<file path="src/rtl/gpr_file_mp_pkg.sv">
// Shared types and default sizes for the multi-read-port register file.
// Imported by the top level and the storage bank.
package gpr_file_mp_pkg;

   localparam int GPR_XLEN = 32;
   localparam int GPR_NREG = 32;
   localparam int GPR_AW   = 5;
   localparam int GPR_NRP  = 2;

   typedef enum logic {
      ST_CLEAR = 1'b0,
      ST_RUN   = 1'b1
   } gpr_state_e;

   function automatic logic addr_in_range(input int addr, input int nreg);
      return addr < nreg;
   endfunction

endpackage

</file>
<file path="src/rtl/gpr_file_mp_bank.sv">
// One register bank: NREG x XLEN array with one write port and one
// synchronous read-first read port.
module gpr_file_mp_bank #(
   parameter int XLEN = 32,
   parameter int NREG = 32,
   parameter int AW   = 5
) (
   input  logic            clk,
   input  logic            we,
   input  logic [AW-1:0]   waddr,
   input  logic [XLEN-1:0] wdata,
   input  logic [AW-1:0]   raddr,
   output logic [XLEN-1:0] rdata
);

   logic [XLEN-1:0] mem [NREG];
   logic [XLEN-1:0] rdata_reg;

   // Read and write share the edge; the read returns pre-write contents.
   always_ff @(posedge clk) begin
      if (we) begin
         mem[waddr] <= wdata;
      end
      rdata_reg <= mem[raddr];
   end

   assign rdata = rdata_reg;

endmodule

</file>
<file path="src/rtl/gpr_file_mp.sv">
// Multi-read-port GPR file: replicated banks, post-reset clear sequencer,
// write-first bypass and optional hard-wired zero register.
module gpr_file_mp
   import gpr_file_mp_pkg::*;
#(
   parameter int XLEN     = GPR_XLEN,
   parameter int NREG     = GPR_NREG,
   parameter int AW       = GPR_AW,
   parameter int NRP      = GPR_NRP,
   parameter int ZERO_REG = 1,
   parameter int BYPASS   = 1
) (
   input  logic                clk,
   input  logic                rst,
   input  logic                we,
   input  logic [AW-1:0]       rd,
   input  logic [XLEN-1:0]     di,
   input  logic [NRP*AW-1:0]   ra,
   output logic [NRP*XLEN-1:0] qa,
   output logic                ready
);

   gpr_state_e      state_reg, state_next;
   logic [AW:0]     clr_idx_reg, clr_idx_next;
   logic            clr_last;
   logic            clearing;
   logic            wr_ok;
   logic            bank_we;
   logic [AW-1:0]   bank_waddr;
   logic [XLEN-1:0] bank_wdata;
   logic [XLEN-1:0] di_reg;

   assign clr_last = (clr_idx_reg == (AW+1)'(NREG - 1));

   always_ff @(posedge clk) begin
      if (rst) begin
         state_reg   <= ST_CLEAR;
         clr_idx_reg <= '0;
      end else begin
         state_reg   <= state_next;
         clr_idx_reg <= clr_idx_next;
      end
   end

   always_comb begin
      state_next   = state_reg;
      clr_idx_next = clr_idx_reg;
      case (state_reg)
         ST_CLEAR: begin
            clr_idx_next = clr_idx_reg + 1'b1;
            if (clr_last) begin
               state_next = ST_RUN;
            end
         end
         ST_RUN:  state_next = ST_RUN;
         default: state_next = ST_CLEAR;
      endcase
   end

   always_comb begin
      ready    = (state_reg == ST_RUN);
      clearing = (state_reg == ST_CLEAR) && !rst;
   end

   // External writes only land in RUN, in range, and never on a hard-wired x0.
   assign wr_ok = ready && !rst && we && addr_in_range(32'(rd), NREG)
                  && !((ZERO_REG != 0) && (rd == '0));

   assign bank_we    = clearing || wr_ok;
   assign bank_waddr = clearing ? clr_idx_reg[AW-1:0] : rd;
   assign bank_wdata = clearing ? '0 : di;

   always_ff @(posedge clk) begin
      di_reg <= di;
   end

   generate
      for (genvar gi = 0; gi < NRP; gi++) begin : g_port
         logic [AW-1:0]   ra_p;
         logic [XLEN-1:0] bank_q;
         logic            force_zero_reg;
         logic            bypass_reg;

         assign ra_p = ra[gi*AW +: AW];

         gpr_file_mp_bank #(
            .XLEN (XLEN),
            .NREG (NREG),
            .AW   (AW)
         ) u_bank (
            .clk   (clk),
            .we    (bank_we),
            .waddr (bank_waddr),
            .wdata (bank_wdata),
            .raddr (ra_p),
            .rdata (bank_q)
         );

         // Zero forcing takes priority over bypass so x0 and clear always read 0.
         always_ff @(posedge clk) begin
            if (rst) begin
               force_zero_reg <= 1'b1;
               bypass_reg     <= 1'b0;
            end else begin
               force_zero_reg <= !ready || !addr_in_range(32'(ra_p), NREG)
                                 || ((ZERO_REG != 0) && (ra_p == '0));
               bypass_reg     <= (BYPASS != 0) && wr_ok && (rd == ra_p);
            end
         end

         assign qa[gi*XLEN +: XLEN] = force_zero_reg ? '0 :
                                      bypass_reg     ? di_reg : bank_q;
      end
   endgenerate

endmodule

</file>
<file path="config.mk">
export PLATFORM = ihp-sg13g2
export DESIGN_NAME = gpr_file_mp
export DESIGN_NICKNAME = d
export VERILOG_FILES = /design/src/rtl/gpr_file_mp_pkg.sv /design/src/rtl/gpr_file_mp_bank.sv /design/src/rtl/gpr_file_mp.sv
export SDC_FILE = /design/constraint.sdc
export NUM_CORES = 1
export LEC_CHECK = 0
export BUFFER_PORTS_ARGS = -buffer_cell sg13g2_buf_2
export CORE_MARGIN = 24
export CORE_UTILIZATION = 51
export DETAILED_ROUTE_END_ITERATION = 16
export GPL_ROUTABILITY_DRIVEN = 0
export PLACE_DENSITY = 0.72
export SLEW_MARGIN = 20
export SYNTH_ARGS = -nofsm -noshare
export SYNTH_HDL_FRONTEND = slang
export SYNTH_SLANG_ARGS = --single-unit
</file>
<file path="constraint.sdc">
create_clock -name clk -period 1.5 [get_ports clk]
set_input_delay 0.15 -clock clk [delete_from_list [all_inputs] [get_ports clk]]
set_output_delay 0.15 -clock clk [all_outputs]
set_load 0.05 [all_outputs]
</file>
==> results.yml, run 1 <==
run_status:
  status: "complete, but fails checks"
  violations: "max-fanout violations, negative setup slack"
clock_tree:
  worstSkewPairLatency_ps: 420
  cts.reportedPaths.clkPinSlew_ps: 30
  htreeDepth: 5
  cts_tree: "done"
  cts_buffers: 191
  clk_root_buffer_cell: "buf_16"
  clockBufferDepth: 4
  cts_sinks: 1131
floorplanning:
  core.rowCount: 121
  start_util_pct: 51.53
  io_pins: 115
  chipWidth_um: 509.7
  die_area_um2: 259800
  core-area_um2: 211000
  tap_cells: 0
  die_y_um: 509.7
global_route:
  grt_max_degree: 17
  grt_first_pass_wirelength_mm: 360.7
  grt_usage_pct: 12.39
  grt_overflow_total: 0
  grt_pass1_vias: 41040
  busiest_layer: "Metal2"
  grt_util_metal4_pct: 0.3805
  grt_antenna_before_repair: 7
  grt_use_metal2_pct: 29.53
  grtUsagemetal3_pct: 20.49
job:
  maxCapViolCount: 0
synth:
  ys_types: 32
  synth_top_area_share_pct: 50.97
  synth_comb_area_leader: "multiplexers"
  synth_largest_area_cell: "dfrbpq_1"
  syn_area_um2: 108700
  avgSynthCellArea_um2: 27.16
  yosysSeqAreaShare_pct: 50.97
  ys_ff_latch: 1131
  yosysWarnings: 1
  synthMuxAreaShare_pct: 38.27
  synthSimpleGateAreaFrac_pct: 3.118
  synth_compound_area_share_pct: 2.196
  ys_top_cells_by_area: "dfrbpq_1 51%, mux2_1 20%, mux4_1 18%"
  syn_inst: 4002
  synthXorXnorAreaFrac_pct: 0.1869
pwr:
  p_int_mw: 70.32
  finalPower_mw: 84.88
  irDropWorstVdd_uv: 17430
  p_clk_share_pct: 35.0
  sw_frac_of_total_pct: 17.14
  pwr-share-seq_pct: 55.2
  power_frac_comb_pct: 9.8
  netSwitchingPower_mw: 14.55
  p_leak_nw: 5758
  p_per_area_nw_per_um2: 606.3
setup_path:
  path_cells: "buf_8 -> mux2_1 -> or2_2 -> a221oi_1 -> buf_2 -> nand2_2 -> buf_8 -> buf_16 -> buf_16 -> mux2_1"
  cp_max_fo: 7
  slowest_stage: "dfrbpq_2"
  cp_data_required_time_ps: 1800
  crit_path_end_kind: "flop"
  cp.arrival_ps: 1820
  timing_worst_setup_path_type: "reg -> reg"
  crit_family: "buffers and inverters"
  critical-path-max-stage-delay_ps: 200
  worstSetupStartpointType: "flop"
  path_buf_inv: 5
layout:
  seq_area_um2: 55420
  layout.cells.non_filler: 5984
  insertedDiodeCount: 0
  largest_register_ff_count: 1024
  drive_above_1_share_pct: 18.63
  num-nets-final: 6021
  multi_input_area_um2: 48150
  fin_util_pct: 66.36
  fill_cells: 8725
  syn_to_final_growth_pct: 28.78
route:
  drt-total-wl_mm: 258.2
  via_per_inst: 6.581
  drt_pass1_iterations: 5
  metal4_length_mm: 8.637
  antenna_left: 0
  wl_metal3_mm: 116.0
  vias: 39380
  drc: 0
  wl_metal2_mm: 133.4
  dr.first_iter.drc_count: 2231
  wl_per_cell_um: 43.14
sta:
  hold_viol_final: 0
  rsz0062_at_grt: "true"
  finalSetupViolCount: 8
  final.min_clock_period_ps: 1522
  tightest_slew_ps: 508.9
  fmax_ghz: 0.6570
  slew_viol_final: 0
  finalCritPeriodShare_pct: 101.5
  setup_ws_ps: -22.01
  drv_fanout: 1
  relSlewSlack_pct: 79.70
  finalClockSkew_ps: 12.20
place:
  dp.final_hpwl_mm: 191.8
  place_ws_ps: -249.9
  io_buffers: 114
  dp_cells: 5680
worst_hold_path:
  hp-class: "in -> reg"
==> metrics by stage <==
stage          TNS, ps  hold WS (ps)  instance area, µm²
2_1_floorplan        0         182.2              116900
3_3_place_gp   -105750         246.9              126600
3_5_place_dp   -110770         248.2              126600
4_1_cts         -544.0         64.45              137900
5_1_grt         -13580         65.25              140000
6_report        -115.1         137.1              140000
==> worst paths after layout <==
check | startpoint | to | slack [ps] | cells after the start
worst max-delay path | ready | g_port[1].u_bank.mem[3][29] | -20 | 10
worst min register to register | g_port[1].u_bank.mem[0][21] | g_port[1].u_bank.mem[0][21] | 280 | 1
worst min-delay path | rst | clr_idx_reg[1] | 140 | 4
worst max register to register | ready | g_port[1].u_bank.mem[3][29] | -20 | 10
==> per-layer routing <==
metal / share of wire, % / vias up
Metal5: 0.043 / -
Metal4: 3.3 / 14
Metal3: 45 / 991
Metal2: 52 / 18990
Metal1: - / 19390
==> cell usage after synthesis <==
| library cell | instances |
|---|---|
| tiehi | 1 |
| nor2_2 | 1 |
| nand2b_1 | 82 |
| nand2_1 | 158 |
| nand3_1 | 11 |
| mux2_1 | 1224 |
| and2_1 | 70 |
| nor2_1 | 18 |
| nand3b_1 | 11 |
| buf_1 | 253 |
| a221oi_1 | 15 |
| nand4_1 | 12 |
| o21ai_1 | 20 |
| and3_1 | 7 |
| a21o_1 | 8 |
| nor3_1 | 4 |
| inv_1 | 1 |
| or3_1 | 2 |
| buf_8 | 55 |
| or2_1 | 4 |
| dfrbpq_1 | 1131 |
| a22oi_1 | 112 |
| buf_2 | 119 |
| buf_16 | 16 |
| or4_1 | 1 |
| nor2b_1 | 13 |
| nor4_1 | 3 |
| a21oi_1 | 74 |
| mux4_1 | 509 |
| buf_4 | 53 |
| xor2_1 | 7 |
| xnor2_1 | 7 |
==> power groups by stage <==
stage               Combinational, mW  Sequential, mW  Clock (mW)
finish                           8.32            46.9        29.7
global route                     8.80            47.1        30.8
CTS                              8.13            46.8        29.7
detailed placement               7.98            47.1           0
global placement                 7.88            47.0           0
floorplan                        5.96            46.4           0
==> timing repair <==
item                                   in CTS  in global routing
setup endpoints to repair                 845                919
gates resized for setup                   189                211
setup buffers                              19                 51
hold buffers                               33                  0
pin swaps                                  19                 47
endpoints found under the hold margin      39                  0
==> cell usage in the layout (no fill, tap or decap), types with 5 or more instances in the layout <==
master,netlist,routed
a21o_1,8,8
a21oi_1,74,14
a21oi_2,0,60
a221oi_1,15,15
a22oi_1,112,112
and2_1,70,69
and3_1,7,7
buf_1,253,324
buf_16,16,298
buf_2,119,256
buf_4,53,89
buf_8,55,348
dfrbpq_1,1131,1126
dfrbpq_2,0,5
dlygate4sd3_1,0,33
mux2_1,1224,1224
mux4_1,509,509
nand2_1,158,122
nand2_2,0,36
nand2b_1,82,71
nand2b_2,0,11
nand3_1,11,11
nand3b_1,11,11
nand4_1,12,12
nor2_1,18,12
nor2_2,1,7
nor2b_1,13,12
o21ai_1,20,20
tiehi,1,1131
xnor2_1,7,7
xor2_1,7,7
==> layout make-up <==
type,count,area share [%]
Sequential cell,1131,39.58
Tie cell,1131,5.863
Inverter,1,0.003888
Clock buffer,206,6.674
Multi-Input combinational cell,2373,34.39
Timing Repair Buffer,1142,13.49
==> cells by family (layout without fill, tap and decap cells) <==
group / count (synthesis) / after routing
mux: 1733 / 1733
flops: 1131 / 1131
buf+inv: 497 / 1349
simple gates: 397 / 397
compound gates: 229 / 229
xor+xnor: 14 / 14
other cells: 1 / 1131
==> tightest hold or removal path, delay by kind of cell <==
kind	cells	cell delay [ps]
compound gates	1	60
buf+inv	3	310
No activity file was read; power rests on OpenSTA's default activity.
==> run 2, diff against run 1 <==
--- a/config.mk
+++ b/config.mk
@@ -5,13 +5,14 @@
 export SDC_FILE = /design/constraint.sdc
 export NUM_CORES = 1
 export LEC_CHECK = 0
+export ABC_AREA = 1
 export BUFFER_PORTS_ARGS = -buffer_cell sg13g2_buf_2
 export CORE_MARGIN = 24
 export CORE_UTILIZATION = 51
 export DETAILED_ROUTE_END_ITERATION = 16
 export GPL_ROUTABILITY_DRIVEN = 0
+export HOLD_SLACK_MARGIN = 0.06
 export PLACE_DENSITY = 0.72
-export SLEW_MARGIN = 20
 export SYNTH_ARGS = -nofsm -noshare
 export SYNTH_HDL_FRONTEND = slang
 export SYNTH_SLANG_ARGS = --single-unit
==> run 2 against run 1 <==
Against the previous run: the run still ends with max-fanout violations, negative setup slack unresolved; combinational power rose by 25%; clock power barely moved; cell count rose by 70%; worst setup slack got worse by 330 ps; non-clock buffer count rose by 684; clock-buffer cell count fell by 1; total power rose by 4.8%; first-iteration DRC count rose to 3.1 times the previous value; sequential power rose by 4%; synthesized cell count rose by 94%; core utilization rose by 1.3 points; critical path type unchanged; critical endpoint is now g_port[1].u_bank.mem[3][19].
==> results.yml, run 2 <==
run_status:
  status: "complete, but fails checks"
  violations: "max-fanout violations, negative setup slack"
clock_tree:
  cts.reportedPaths.clkPinSlew_ps: 30
  cts_buffers: 191
  cts_tree: "done"
  worstSkewPairLatency_ps: 430
  clockBufferDepth: 4
  clk_root_buffer_cell: "buf_16"
  htreeDepth: 5
  cts_sinks: 1131
job:
  maxCapViolCount: 0
layout:
  largest_register_ff_count: 1024
  drive_above_1_share_pct: 19.91
  fin_util_pct: 67.64
  layout_common_cells: "1,844 x o21ai_1, 1,319 x nand2_1, 1,131 x tiehi"
  final_common_cell: "o21ai_1"
  fill_cells: 10300
  syn_to_final_growth_pct: 31.39
  layout.cells.non_filler: 10170
  num-nets-final: 10200
  fin_area_um2: 157300
place:
  dp.final_hpwl_mm: 254.0
  placed_area_um2: 136200
  place_ws_ps: -406.0
  io_buffers: 114
  dp_cells: 9745
global_route:
  grt_max_degree: 17
  grt_antenna_before_repair: 2
  grt_usage_pct: 15.27
  grt_pass1_vias: 61860
  grt_first_pass_wirelength_mm: 497.1
  grt_overflow_total: 0
floorplanning:
  chipWidth_um: 532.4
  core.rowCount: 127
  die_area_um2: 283500
  start_util_pct: 51.48
  die_y_um: 532.4
  core-area_um2: 232500
  io_pins: 115
  tap_cells: 0
synth:
  avgSynthCellArea_um2: 15.39
  synth.most_common_cell: "o21ai_1"
  ys_types: 32
  ys_ff_latch: 1131
  syn_area_um2: 119700
  ys_top_cells_by_area: "dfrbpq_1 46%, o21ai_1 14%, nand2_1 8.4%"
  ys.flop_type: "dfrbpq_1"
  syn_inst: 7777
  synth_largest_area_cell: "dfrbpq_1"
  yosysSeqAreaShare_pct: 46.30
  synthTopCellsByCount: "1,844 x o21ai_1, 1,380 x nand2_1, 1,131 x dfrbpq_1, 770 x a21oi_1, 424 x inv_1"
  yosysWarnings: 1
  synth_top_area_share_pct: 46.30
sta:
  relSlewSlack_pct: 86.63
  tightest_slew_ps: 335.3
  rsz0062_at_grt: "true"
  finalSetupViolCount: 1023
  slew_viol_final: 0
  fmax_ghz: 0.5391
  finalClockSkew_ps: 18.76
  hold_viol_final: 0
  fin_setup_tns_ps: -179430
  final.min_clock_period_ps: 1855
  setup_ws_ps: -355.0
  drv_fanout: 1
  finalCritPeriodShare_pct: 123.7
  hold_ws_ps: 199.8
setup_path:
  r2r_end: "g_port[1].u_bank.mem[3][19]"
  critical-path-max-stage-delay_ps: 250
  cp.arrival_ps: 2130
  path_buf_inv: 6
  crit_path_end_kind: "flop"
  reg2reg_from: "ready"
  crit_cells: 13
  cp_max_fo: 7
  slowest_stage: "nand3_1"
  worstSetupStartpointType: "flop"
  cpMostUsedCell: "buf_8"
  crit_family: "buffers and inverters"
  cp_data_required_time_ps: 1780
  reg2reg_depth: 13
  path_cells: "nor2_2 -> buf_8 -> buf_8 -> nand2_2 -> o21ai_1 -> buf_2 -> nand2_2 -> nor2_2 -> nand3_1 -> buf_8 -> buf_16 -> buf_8 -> o21ai_1"
  timing_worst_setup_path_type: "reg -> reg"
  ff2ff_setup_slack_ps: -360
pwr:
  irDropWorstVdd_uv: 25810
  p_leak_nw: 6181
  p_per_area_nw_per_um2: 565.9
  finalPower_mw: 88.99
route:
  wl_per_cell_um: 34.97
  wl_metal2_mm: 156.2
  via_per_inst: 6.566
  antenna_left: 0
  wl_metal3_mm: 152.4
  metal4_length_mm: 44.51
  drc: 0
  vias: 66760
  drt-total-wl_mm: 355.6
  dr.first_iter.drc_count: 6953
  drt_pass1_iterations: 5
worst_hold_path:
  hp-class: "in -> reg"
  min_to: "di_reg[0]"
  min_path_cells: 2
  hold_start: "di[0]"
-- run 2: changes by cell type in the layout (fill, tap and decap cells not counted), moves of 288 or more --
cell	delta
o21ai_1	+1824
mux2_1	-1212
nand2_1	+1197
a21oi_1	+726
mux4_1	-509
nand2_2	+439
inv_1	+422
nor2_1	+288
-- run 2: cell families after synthesis --
group,share of synthesized area (%)
other,0.006065
multiplexers,0.1819
XOR/XNOR,0.1213
buffers and inverters,13.67
flip-flops,46.30
AND/OR/NAND/NOR,16.63
AO/OA/AOI/OAI,23.09
-- run 2: what timing repair did --
action / CTS / global route
setup buffers: 133 / 55
hold buffers: 37 / 0
pin swaps: 141 / 99
endpoints found under the setup margin: 1067 / 1084
resized for setup: 716 / 160
endpoints found under the hold margin: 297 / 0
-- run 2: cell type report --
class                   count  area, µm²  share of cell area [%]
flip-flops and latches   1131      55410                   35.24
multi-input cells        5434      48310                   30.72
repair buffers           1826      33590                   21.36
clock buffers             205       9299                   5.913
tie cells                1131       8208                   5.220
inverters                 433       2395                   1.523
diodes                      5      27.22                 0.01731
clock inverters             2      16.33                 0.01038
-- run 2: worst reg2reg max path: cells and delay by family (launching register included) --
family          cells  stage delay, ps
simple gates        5             580
buf+inv             6             670
compound gates      2             260
flops               1             190
-- run 2: worst max-delay path by stage --
stage                     start                            to
after detailed placement    rst  g_port[1].u_bank.mem[25][26]
after floorplan           ready  g_port[1].u_bank.mem[13][31]
after CTS                 ready  g_port[1].u_bank.mem[24][24]
after global routing      ready   g_port[1].u_bank.mem[3][15]
after global placement      rst   g_port[1].u_bank.mem[9][22]
final                     ready   g_port[1].u_bank.mem[3][19]
-- run 2: where the power goes --
part | switching (mW) | total (mW) | internal [mW]
registers | 2.26 | 48.6 | 46.4
logic | 6.07 | 10.4 | 4.35
clock network | 10.0 | 29.9 | 19.9
-- run 2: per-layer routing --
| metal | vias up | track usage [%] | share of wire (%) |
|---|---|---|---|
| Metal4 | 227 | 2.901 | 13 |
| Metal1 | 30700 | - | - |
| Metal2 | 30840 | 35.11 | 44 |
| Metal5 | - | 0.07158 | 0.71 |
| Metal3 | 4994 | 24.24 | 43 |
==> run 3, diff against run 2 <==
--- a/config.mk
+++ b/config.mk
@@ -12,7 +12,7 @@
 export DETAILED_ROUTE_END_ITERATION = 16
 export GPL_ROUTABILITY_DRIVEN = 0
 export HOLD_SLACK_MARGIN = 0.06
-export PLACE_DENSITY = 0.72
+export PLACE_DENSITY = 0.69
 export SYNTH_ARGS = -nofsm -noshare
 export SYNTH_HDL_FRONTEND = slang
 export SYNTH_SLANG_ARGS = --single-unit
==> constraint.sdc (replaced) <==
create_clock -name clk -period 2.12 [get_ports clk]
set_input_delay 0.212 -clock clk [delete_from_list [all_inputs] [get_ports clk]]
set_output_delay 0.212 -clock clk [all_outputs]
set_load 0.05 [all_outputs]
==> run 3 against run 2 <==
Against the previous run: the flow finishes with violations (max-fanout violations); flip-flop and latch count unchanged; maximum frequency down 9.2%; largest power group unchanged; clock-buffer cell count up 1; register-to-register slack better by 430 ps; wire length down 13%; first-iteration DRC count down 27%; critical path depth down 5; clock skew down 3.8 ps; critical endpoint is now g_port[1].u_bank.mem[18][1]; hold slack better by 54 ps.
==> results.yml, run 3 (synthesis gave the netlist of run 2 again) <==
run_status:
  status: "complete, but fails checks"
  violations: "max-fanout violations"
pwr:
  irDropWorstVdd_uv: 34880
  p_per_area_nw_per_um2: 451.9
  p_leak_nw: 6781
route:
  vias: 61470
  antenna_left: 0
  drt_pass1_iterations: 5
  via_per_inst: 6.299
  wl_metal3_mm: 143.4
  drt-total-wl_mm: 311.0
  wl_metal2_mm: 140.3
  drc: 0
  dr.first_iter.drc_count: 5076
  metal4_length_mm: 24.80
  wl_per_cell_um: 31.87
global_route:
  grt_first_pass_wirelength_mm: 451.2
  grt_pass1_vias: 58360
  busiest_layer: "Metal2"
  grt_use_metal2_pct: 31.41
  grt_antenna_before_repair: 0
  grt_overflow_total: 0
  grt_util_metal4_pct: 1.036
  grt_max_degree: 17
  grt_usage_pct: 13.79
  grtUsagemetal3_pct: 23.17
floorplanning:
  start_util_pct: 51.48
  core-area_um2: 232500
  tap_cells: 0
  die_area_um2: 283500
  chipWidth_um: 532.4
  core.rowCount: 127
  io_pins: 115
  die_y_um: 532.4
layout:
  final_common_cell: "o21ai_1"
  fin_area_um2: 136000
  insertedDiodeCount: 0
  syn_to_final_growth_pct: 13.66
  drive_above_1_share_pct: 11.49
  largest_register_ff_count: 1024
  num-nets-final: 9795
  layout_common_cells: "1,844 x o21ai_1, 1,380 x nand2_1, 1,131 x dfrbpq_1, 1,131 x tiehi, 908 x buf_1"
setup_path:
  cp.arrival_ps: 2320
  timing_worst_setup_path_type: "reg -> reg"
  worstSetupStartpointType: "flop"
  crit_path_end_kind: "flop"
  cp_data_required_time_ps: 2400
  cp_max_fo: 8
sta:
  tightest_slew_ps: 556.1
  drv_fanout: 1
  setup_ws_ps: 78.01
  fin_setup_tns_ps: 0
  relSlewSlack_pct: 77.82
  finalSetupViolCount: 0
  slew_viol_final: 0
  finalCritPeriodShare_pct: 96.32
  finalClockSkew_ps: 15.00
  hold_viol_final: 0
  final.min_clock_period_ps: 2042
  fmax_ghz: 0.4897
worst_hold_path:
  hp-class: "in -> reg"
clock_tree:
  cts_sinks: 1131
  cts_tree: "done"
  worstSkewPairLatency_ps: 430
  htreeDepth: 5
  clk_root_buffer_cell: "buf_16"
  cts_buffers: 191
  clockBufferDepth: 4
  cts.reportedPaths.clkPinSlew_ps: 20
job:
  maxCapViolCount: 0
place:
  io_buffers: 114
  placed_area_um2: 125900
  dp.final_hpwl_mm: 241.3
  place_ws_ps: -12.96
run 3: cell count changes in the layout (fill, tap and decap cells not counted), sizes merged:
cell / before / now
buf: 1994 / 1592
antennanp: 5 / 0
inv: 435 / 433
run 3: metrics by stage:
stage                     power, mW  util (%)  instances  hold WS (ps)
after floorplan               38.23         -       8907         244.2
after global placement        39.94     54.16       9504         278.1
after detailed placement      40.22     54.17       9505         280.1
after CTS                     61.19     58.45       9748         124.9
after global routing          63.06     58.51       9758         142.4
final                         61.47     58.51       9758         253.6
run 3: critical path, cell delays in order, from the launching register on:
cell      delay (ps)
dfrbpq_1         260
nor2_2           140
inv_1            110
buf_2            230
buf_2            180
buf_2            130
nand2_1          460
buf_2            260
o21ai_1          120
run 3: cell type report:
type                            instances  area (µm²)
Tie cell                             1131        8208
Sequential cell                      1131       55410
Timing Repair Buffer                 1423       12780
Clock buffer                          206        9344
Fill cell                           12620       96470
Multi-Input combinational cell       5434       47910
Inverter                              433        2377
run 3: path summary, 6_finish.rpt:
| kind | start | slack [ps] | to | cells past startpoint |
|---|---|---|---|---|
| max reg2reg | ready | 80 | g_port[1].u_bank.mem[18][1] | 8 |
| min | ra[4] | 250 | g_port[0].u_bank.rdata[11] | 5 |
| min reg2reg | g_port[1].u_bank.mem[3][13] | 280 | g_port[1].u_bank.mem[3][13] | 2 |
| max | ready | 80 | g_port[1].u_bank.mem[18][1] | 8 |
run 3: where the power goes:
group	total (mW)	internal (mW)	switching, mW
clock	21.2	14.1	7.02
sequential	34.3	32.8	1.52
combinational	5.98	2.21	3.76
total	61.5	49.2	12.3
run 3: routing by layer:
metal   vias to the layer above  part of all wire, %
Metal5                        -                 0.81
Metal4                      104                  8.0
Metal3                     3132                   46
Metal2                    28460                   45
Metal1                    29770                    -
run 3: timing repair:
| action | CTS | global route |
|---|---|---|
| resized for setup | 0 | 3 |
| hold endpoints to repair | 58 | 0 |
| endpoints found under the setup margin | 0 | 198 |
| setup buffers | 0 | 10 |
| hold buffers | 37 | 0 |
